===== src/rtl/noc_pkg.sv =====
// Shared NoC definitions: leaf transmitter FSM states and the default flit width.
package noc_pkg;

    localparam int DIGITS_DEFAULT = 11;

    typedef enum logic [1:0] {
        IDLE  = 2'd0,
        DRIVE = 2'd1,
        RTZ   = 2'd2
    } tx_state_t;

endpackage


===== src/rtl/sync2.sv =====
// Two-flop synchronizer for a single asynchronous level; resets to 0.
module sync2 (
    input  logic clk,
    input  logic rst_n,
    input  logic d,
    output logic q
);

    logic meta;

    // NOTE: sequential state uses non-blocking assignments so every flop samples pre-edge values.
    always_ff @(posedge clk or negedge rst_n) begin
        if (!rst_n) begin
            meta <= 1'b0;
            q    <= 1'b0;
        end else begin
            meta <= d;
            q    <= meta;
        end
    end

endmodule


===== src/rtl/leaf_tx_bridge.sv =====
// Clocked valid/ready source to e1of2 four-phase channel bridge with a small inline FIFO.
module leaf_tx_bridge
    import noc_pkg::*;
#(
    parameter int DIGITS = DIGITS_DEFAULT,
    parameter int DEPTH  = 2
) (
    input  logic              CLK,
    input  logic              _RESET,
    input  logic              in_valid,
    output logic              in_ready,
    input  logic [DIGITS-1:0] in_data,
    output logic [DIGITS-1:0] out_d0,
    output logic [DIGITS-1:0] out_d1,
    input  logic              out_e,
    output logic              busy,
    output logic [15:0]       tx_count
);

    localparam int           AW   = $clog2(DEPTH);
    localparam logic [AW:0]  FULL = (AW + 1)'(DEPTH);

    logic [DIGITS-1:0] mem [DEPTH];
    logic [AW-1:0]     wr_ptr;
    logic [AW-1:0]     rd_ptr;
    logic [AW:0]       occ;
    logic              head_avail_q;
    logic              e_s;
    logic              push;
    logic              pop;
    tx_state_t         state;
    logic [15:0]       tx_count_q;

    sync2 u_sync (
        .clk   (CLK),
        .rst_n (_RESET),
        .d     (out_e),
        .q     (e_s)
    );

    assign in_ready = (occ < FULL);
    assign push     = in_valid && in_ready;
    assign pop      = (state == IDLE) && head_avail_q && e_s && (occ != '0);
    assign busy     = (occ != '0) || (state != IDLE);
    assign tx_count = tx_count_q;

    // NOTE: the storage array has no reset; occupancy and pointers alone decide which entries are live.
    always_ff @(posedge CLK) begin
        if (push) begin
            mem[wr_ptr] <= in_data;
        end
    end

    // The FSM sees a registered non-empty flag, so a new flit waits one extra edge before launch.
    always_ff @(posedge CLK or negedge _RESET) begin
        if (!_RESET) begin
            wr_ptr       <= '0;
            rd_ptr       <= '0;
            occ          <= '0;
            head_avail_q <= 1'b0;
        end else begin
            head_avail_q <= (occ != '0);
            if (push) begin
                wr_ptr <= wr_ptr + 1'b1;
            end
            if (pop) begin
                rd_ptr <= rd_ptr + 1'b1;
            end
            case ({push, pop})
                2'b10:   occ <= occ + 1'b1;
                2'b01:   occ <= occ - 1'b1;
                default: occ <= occ;
            endcase
        end
    end

    // Rails only move on IDLE->DRIVE (data) and DRIVE->RTZ (neutral), always from flops.
    always_ff @(posedge CLK or negedge _RESET) begin
        if (!_RESET) begin
            state      <= IDLE;
            out_d0     <= '0;
            out_d1     <= '0;
            tx_count_q <= '0;
        end else begin
            case (state)
                IDLE: begin
                    if (pop) begin
                        out_d1 <= mem[rd_ptr];
                        out_d0 <= ~mem[rd_ptr];
                        state  <= DRIVE;
                    end
                end
                DRIVE: begin
                    if (!e_s) begin
                        out_d0     <= '0;
                        out_d1     <= '0;
                        tx_count_q <= tx_count_q + 16'd1;
                        state      <= RTZ;
                    end
                end
                RTZ: begin
                    if (e_s) begin
                        state <= IDLE;
                    end
                end
                default: state <= IDLE;
            endcase
        end
    end

endmodule


===== config.mk =====
export PLATFORM = ihp-sg13g2
export DESIGN_NAME = leaf_tx_bridge
export DESIGN_NICKNAME = d
export VERILOG_FILES = /design/src/rtl/noc_pkg.sv /design/src/rtl/sync2.sv /design/src/rtl/leaf_tx_bridge.sv
export SDC_FILE = /design/constraint.sdc
export NUM_CORES = 1
export LEC_CHECK = 0
export BUFFER_PORTS_ARGS = -buffer_cell sg13g2_buf_2
export CAP_MARGIN = 20
export CORE_MARGIN = 24
export CORE_UTILIZATION = 45
export CTS_BUF_LIST = sg13g2_buf_4 sg13g2_buf_8
export CTS_CLUSTER_SIZE = 8
export DETAILED_ROUTE_END_ITERATION = 7
export MAX_ROUTING_LAYER = Metal4
export PLACE_DENSITY = 0.68
export SLEW_MARGIN = 0
export SYNTH_ARGS = -nofsm -noshare
export SYNTH_HDL_FRONTEND = slang
export SYNTH_SLANG_ARGS = --single-unit

===== constraint.sdc =====
create_clock -name CLK -period 2.01 [get_ports CLK]
set_input_delay 0.402 -clock CLK [delete_from_list [all_inputs] [get_ports CLK]]
set_output_delay 0.402 -clock CLK [all_outputs]
set_load 0.005 [all_outputs]

==> flow_metrics.py, run 1 <==
metrics = {
    "power_and_ir_drop": {
        "clkPwrFrac_pct": 21.1,
        "power_density_nw_per_um2": 736,
        "p_comb_share_pct": 20.4,
        "swShare_pct": 21.4,
        "leakagePower_uw": 0.325,
        "share_seq_of_total_power_pct": 58.5,
        "p_int_uw": 3710,
        "p_switching_uw": 1010,
        "ir_drop_v": 0.00453,
    },
    "setup_path": {
        "slowest_stage": "dfrbpq_1",
        "r2r-start": "tx_count[2]",
        "crit_start": "state[0]",
        "ff2ff_setup_slack_ns": 0.79,
        "startpoint_type": "flop",
        "cp.arrival_ns": 0.83,
        "cpPeakStageDelay_ns": 0.19,
        "path_cells": "nor2_1 > nand2b_1 > buf_2",
        "endpoint_kind": "output port",
        "r2r_end": "tx_count[11]",
        "r2r_cells": 5,
        "path_class": "reg2out",
        "worstSetupEndpoint": "busy",
        "critPathRequiredTime_ns": 1.61,
        "cp_max_fo": 4,
    },
    "final_layout": {
        "nFillCells": 574,
        "drive_above_1_share_pct": 20.6,
        "final_common_cell": "dfrbpq_1",
        "syn2layout_area_growth_pct": 22.3,
        "antenna_cells": 0,
        "nNetsFinal": 360,
        "mostFrequentLayoutCells": "dfrbpq_1 (69), buf_2 (54), nand3_1 (28), mux2_1 (27), tiehi (22)",
    },
    "floorplanning": {
        "num_io_pins": 55,
        "die_w_um": 156,
        "row_count": 27,
        "die_h_um": 156,
        "core_area_um2": 11000,
        "dieArea_um2": 24300,
        "n_tap_cell": 0,
        "start_util_pct": 47.8,
    },
    "logic_synthesis": {
        "synth_area_um2": 5240,
        "seq_area_frac_synth_pct": 64.5,
        "ys_seq_elements": 69,
        "yosys_warnings": 1,
        "synth_cells": 241,
        "synth-simple-area-share_pct": 14.7,
        "synth_xor_area_share_pct": 5.26,
        "synthMuxAreaShare_pct": 9.35,
        "synth_comb_area_leader": "simple AND/OR/NAND/NOR gates",
        "synth_flop_cell": "dfrbpq_1",
        "synth_compound_area_share_pct": 3.98,
        "synth_cell_types": 22,
        "avgSynthCellArea_um2": 21.8,
    },
    "sta": {
        "clock.fmax_mhz": 811,
        "setup_viol": 0,
        "period_minus_slack_ns": 1.23,
        "rsz0062_at_grt": "false",
        "tns_ns": 0,
        "whs_ns": 0.158,
        "maxSlewHeadroom_pct": 89.9,
        "drv_slew": 0,
        "worstMarginPinSlew_ns": 0.254,
        "hold_viol": 0,
        "min_period_over_period_pct": 61.3,
        "drv_fanout": 1,
        "clock-skew-final_ns": 0.00359,
    },
    "worst_hold_path": {
        "hold_path_class": "in2reg",
    },
    "global_routing": {
        "grt_pass1_wl_mm": 12.7,
        "grt_max_degree": 17,
        "antenna_found_initial": 0,
        "grt_pass1_vias": 1985,
        "grt_use_total_pct": 6.79,
        "grt_overflow": 0,
    },
    "clock_network": {
        "postCtsSetupBuffers": 0,
        "cts_tree": "done",
        "cts.clk_slew.worst_paths_ns": 0.03,
        "cts_sinks": 69,
        "numCtsBuffers": 17,
        "clk-insertion-delay-late_ns": 0.33,
        "cts_hold_buf": 0,
        "clockBufferDepth": 2,
        "cts.htree.levels": 4,
        "ctsResizeCount": 0,
        "cts_root_buf": "buf_4",
    },
    "detailed_routing": {
        "first_pass_iters": 5,
        "drtAntennaViolNets": 0,
        "viasPerCell": 5.42,
        "route.detailed.drc": 0,
        "post_drt_wl_per_cell_um": 23.6,
        "drt_iter0_markers": 91,
        "wirelength_mm": 8.36,
        "via_count": 1917,
    },
    "placement": {
        "portBuffers": 54,
        "hpwl_mm": 6.40,
        "gp_congestion": 0.646,
    },
    "run_status": {
        "violations": "max-fanout violations",
        "status": "finished, violations left",
    },
    "flow_run": {
        "max_cap_violations": 0,
    },
}
-- registers in the layout (all words and copies together), names as in the netlist --
name and count:
head_avail_q 1, mem 22, occ 2, out_d0 11, out_d1 11, rd_ptr 1, state 2, tx_count 16
u_sync.meta 1, u_sync.q 1, wr_ptr 1
-- power groups by stage --
| stage | sequential (uW) | clock [uW] | combinational [uW] |
|---|---|---|---|
| floorplan | 2730 | 0 | 651 |
| global placement | 2780 | 0 | 970 |
| detailed placement | 2790 | 0 | 989 |
| CTS | 2770 | 1020 | 992 |
| global route | 2810 | 1080 | 1090 |
| finish | 2760 | 994 | 965 |
-- worst max-delay path, delay by kind of cell, from the launching register on --
kind / cells / cell delay [ns]
simple gates: 2 / 0.22
flops: 1 / 0.19
buf+inv: 1 / 0.09
-- how the worst min path moves through the flow --
| stage | from | end | slack, ns | cells past startpoint |
|---|---|---|---|---|
| global route | out_e | u_sync.meta | 0.13 | 1 |
| CTS | out_e | u_sync.meta | 0.15 | 1 |
| finish | out_e | u_sync.meta | 0.16 | 1 |
| detailed placement | u_sync.meta | u_sync.q | 0.19 | 0 |
| floorplan | u_sync.meta | u_sync.q | 0.18 | 0 |
| global placement | u_sync.meta | u_sync.q | 0.18 | 0 |
-- cells in the mapped netlist (all sizes together), types with 2 or more instances --
library cell	number	area share (%)
o21ai	14	2.4
nand2	20	2.8
nor3	2	0.35
nand3	28	4.8
nand4	4	0.83
xor2	3	0.83
a21oi	9	1.6
dfrbpq	69	64
buf	11	1.5
inv	5	0.52
nand2b	16	2.9
mux2	27	9.3
xnor2	16	4.4
nor2	3	0.42
nor2b	7	1.2
and2	2	0.35
-- kinds of logic (layout without fill, tap and decap cells) --
logic type | Yosys count | in the layout
and+or+nand+nor | 86 | 86
DFF | 69 | 69
muxes | 27 | 27
AOI/OAI and AO/OA | 23 | 23
xor gates and xnor gates | 19 | 19
buffers and inverters | 16 | 108
other | 1 | 22
-- metrics by stage --
stage | std cells | setup slack (ns) | total power (uW) | utilization [%] | instance area (um^2)
6_report | 354 | 0.777 | 4720 | 58.4 | 6410
5_1_grt | 354 | 0.690 | 4980 | 58.4 | 6410
4_1_cts | 354 | 0.756 | 4780 | 58.4 | 6410
3_5_place_dp | 326 | 0.614 | 3780 | 54.3 | 5960
3_3_place_gp | 326 | 0.642 | 3750 | 54.3 | 5960
2_1_floorplan | 262 | 0.884 | 3380 | - | 5390
-- per-layer routing --
layer | up-vias | global-route usage [%] | wire length [um]
Metal1 | 1070 | - | -
Metal2 | 825 | 11.3 | 4180
Metal3 | 22 | 8.53 | 4100
Metal4 | 0 | 0 | 72
Metal5 | - | - | 0
-- area by class of cell --
class                      count  area (um^2)  area share (%)
clock buffer                  17          392            6.12
clock inverter                11         59.9           0.934
inverter                       5         27.2           0.425
multi-input combinational    155         1750            27.3
sequential                    69         3380            52.7
tie                           22          160            2.49
timing repair buffer          75          642            10.0
Note: power is estimated with default switching activity, not from simulation.
==> run 2: changes to the inputs <==
PLACE_DENSITY = 0.71   (was 0.68)
clock period = 1.1 ns   (was 2.01 ns; I/O delays follow)
==> flow_metrics.py, run 2 (synthesized netlist as in run 1, its figures left out) <==
metrics = {
    "placement": {
        "hpwl_mm": 6.79,
        "dp_slack_ns": 0.0301,
        "portBuffers": 54,
        "gp_congestion": 0.655,
    },
    "setup_path": {
        "ff2ff_setup_slack_ns": 0.08,
        "cp.arrival_ns": 0.81,
        "critPathRequiredTime_ns": 0.88,
        "endpoint_kind": "output port",
        "path_class": "reg2out",
        "startpoint_type": "flop",
        "cp_max_fo": 3,
    },
    "detailed_routing": {
        "via_count": 1970,
        "wl_metal3_mm": 4.15,
        "drt_iter0_markers": 59,
        "post_drt_wl_per_cell_um": 23.4,
        "first_pass_iters": 4,
        "route.detailed.drc": 0,
        "wirelength_mm": 8.78,
        "metal2Wirelength_mm": 4.50,
        "drtAntennaViolNets": 0,
        "viasPerCell": 5.25,
        "dr_wl_metal4_um": 133,
    },
    "sta": {
        "drv_fanout": 1,
        "tns_ns": 0,
        "layout_setup_ws_ns": 0.0742,
        "drv_slew": 0,
        "worstMarginPinSlew_ns": 0.256,
        "min_period_over_period_pct": 93.3,
        "maxSlewHeadroom_pct": 89.8,
        "period_minus_slack_ns": 1.03,
        "clock.fmax_mhz": 975,
        "setup_viol": 0,
        "clock-skew-final_ns": 0.00193,
        "hold_viol": 0,
    },
    "flow_run": {
        "max_cap_violations": 0,
    },
    "final_layout": {
        "largest_reg_flops": 22,
        "antenna_cells": 0,
        "mostFrequentLayoutCells": "dfrbpq_1 (65), buf_2 (61), buf_1 (29), nand3_1 (28), mux2_1 (27)",
        "drive_above_1_share_pct": 24.5,
        "largest_register": "mem",
        "nNetsFinal": 381,
        "syn2layout_area_growth_pct": 26.8,
        "nFillCells": 560,
        "final_common_cell": "dfrbpq_1",
    },
    "run_status": {
        "status": "finished, violations left",
        "violations": "max-fanout violations",
    },
    "power_and_ir_drop": {
        "p_switching_uw": 1910,
        "swShare_pct": 21.7,
        "clkPwrFrac_pct": 20.6,
        "p_comb_share_pct": 22.5,
        "p_int_uw": 6900,
        "power_density_nw_per_um2": 1330,
        "share_seq_of_total_power_pct": 56.9,
        "ir_drop_v": 0.0120,
        "power_uw": 8810,
        "leakagePower_uw": 0.316,
    },
    "floorplanning": {
        "core_area_um2": 11000,
        "die_w_um": 156,
        "num_io_pins": 55,
        "n_tap_cell": 0,
        "row_count": 27,
        "die_h_um": 156,
        "dieArea_um2": 24300,
        "start_util_pct": 47.8,
    },
    "global_routing": {
        "grt_overflow": 0,
        "antenna_found_initial": 0,
        "grt_pass1_wl_mm": 13.5,
        "grt_max_degree": 17,
        "grt_pass1_vias": 2139,
        "grt_use_total_pct": 7.17,
    },
    "clock_network": {
        "cts_root_buf": "buf_4",
        "cts_tree": "done",
        "cts_sinks": 69,
        "clk-insertion-delay-late_ns": 0.34,
        "clockBufferDepth": 2,
        "cts.clk_slew.worst_paths_ns": 0.03,
        "cts.htree.levels": 4,
        "numCtsBuffers": 17,
    },
    "worst_hold_path": {
        "hold_path_class": "in2reg",
    },
}
-- run 2: changes by cell type in the layout (fill, tap and decap cells not counted) --
cell and change:
and2_1 -1, nand2b_2 +1, and2_2 +1, buf_8 +1
dlygate4sd3_1 +1, buf_1 +8, dfrbpq_2 +4, buf_4 +4
nand2b_1 -1, nor2_2 +1, buf_2 +7, nor2_1 -1
dfrbpq_1 -4
-- run 2: layer usage --
metal	share of wire (%)	GRT usage, %
Metal5	0	-
Metal4	1.5	0.132
Metal3	47	8.67
Metal2	51	12.2
-- run 2: final cells by class --
class	instances	area, um^2	share of cell area, %
Timing Repair Buffer	96	862	13.0
Inverter	5	27.2	0.410
Tie cell	22	160	2.40
Clock buffer	17	392	5.90
Clock inverter	11	59.9	0.901
Multi-Input combinational cell	155	1760	26.5
Sequential cell	69	3390	51.0
-- run 2: final timing paths --
kind                             start      endpoint  cells after the start
min in group asynchronous       _RESET  tx_count[15]                      1
hold / removal                in_valid        occ[1]                      3
max in group asynchronous       _RESET     out_d1[4]                      3
hold reg to reg            u_sync.meta      u_sync.q                      0
setup / recovery                occ[0]          busy                      3
setup reg to reg           tx_count[0]   tx_count[7]                      6
-- run 2: repair_timing --
item | in CTS | in global routing
hold buffers | 1 | 0
gates resized for setup | 0 | 11
endpoints found under the setup margin | 0 | 30
endpoints found under the hold margin | 1 | 0
setup buffers | 0 | 4
-- run 2: critical path: stages, from the launching register on --
cell and delay [ns]:
dfrbpq_2 0.19, or2_1 0.12, nand2b_1 0.08, buf_2 0.08
-- run 2: power by group through the flow --
stage          logic (uW)  registers (uW)  clock network, uW
6_report             1980            5010               1810
4_1_cts              1990            5010               1850
3_3_place_gp         1930            5020                  0
2_1_floorplan        1190            4980                  0
5_1_grt              2230            5110               1960
3_5_place_dp         1980            5040                  0
-- run 2: per-stage QoR --
step | cells | utilization (%) | hold WS, ns | area, um^2
2_1_floorplan | 262 | - | 0.184 | 5390
3_3_place_gp | 342 | 55.8 | 0.184 | 6120
3_5_place_dp | 342 | 55.8 | 0.189 | 6120
4_1_cts | 371 | 60.0 | 0.0564 | 6590
5_1_grt | 375 | 60.6 | 0.0555 | 6650
6_report | 375 | 60.6 | 0.0653 | 6650
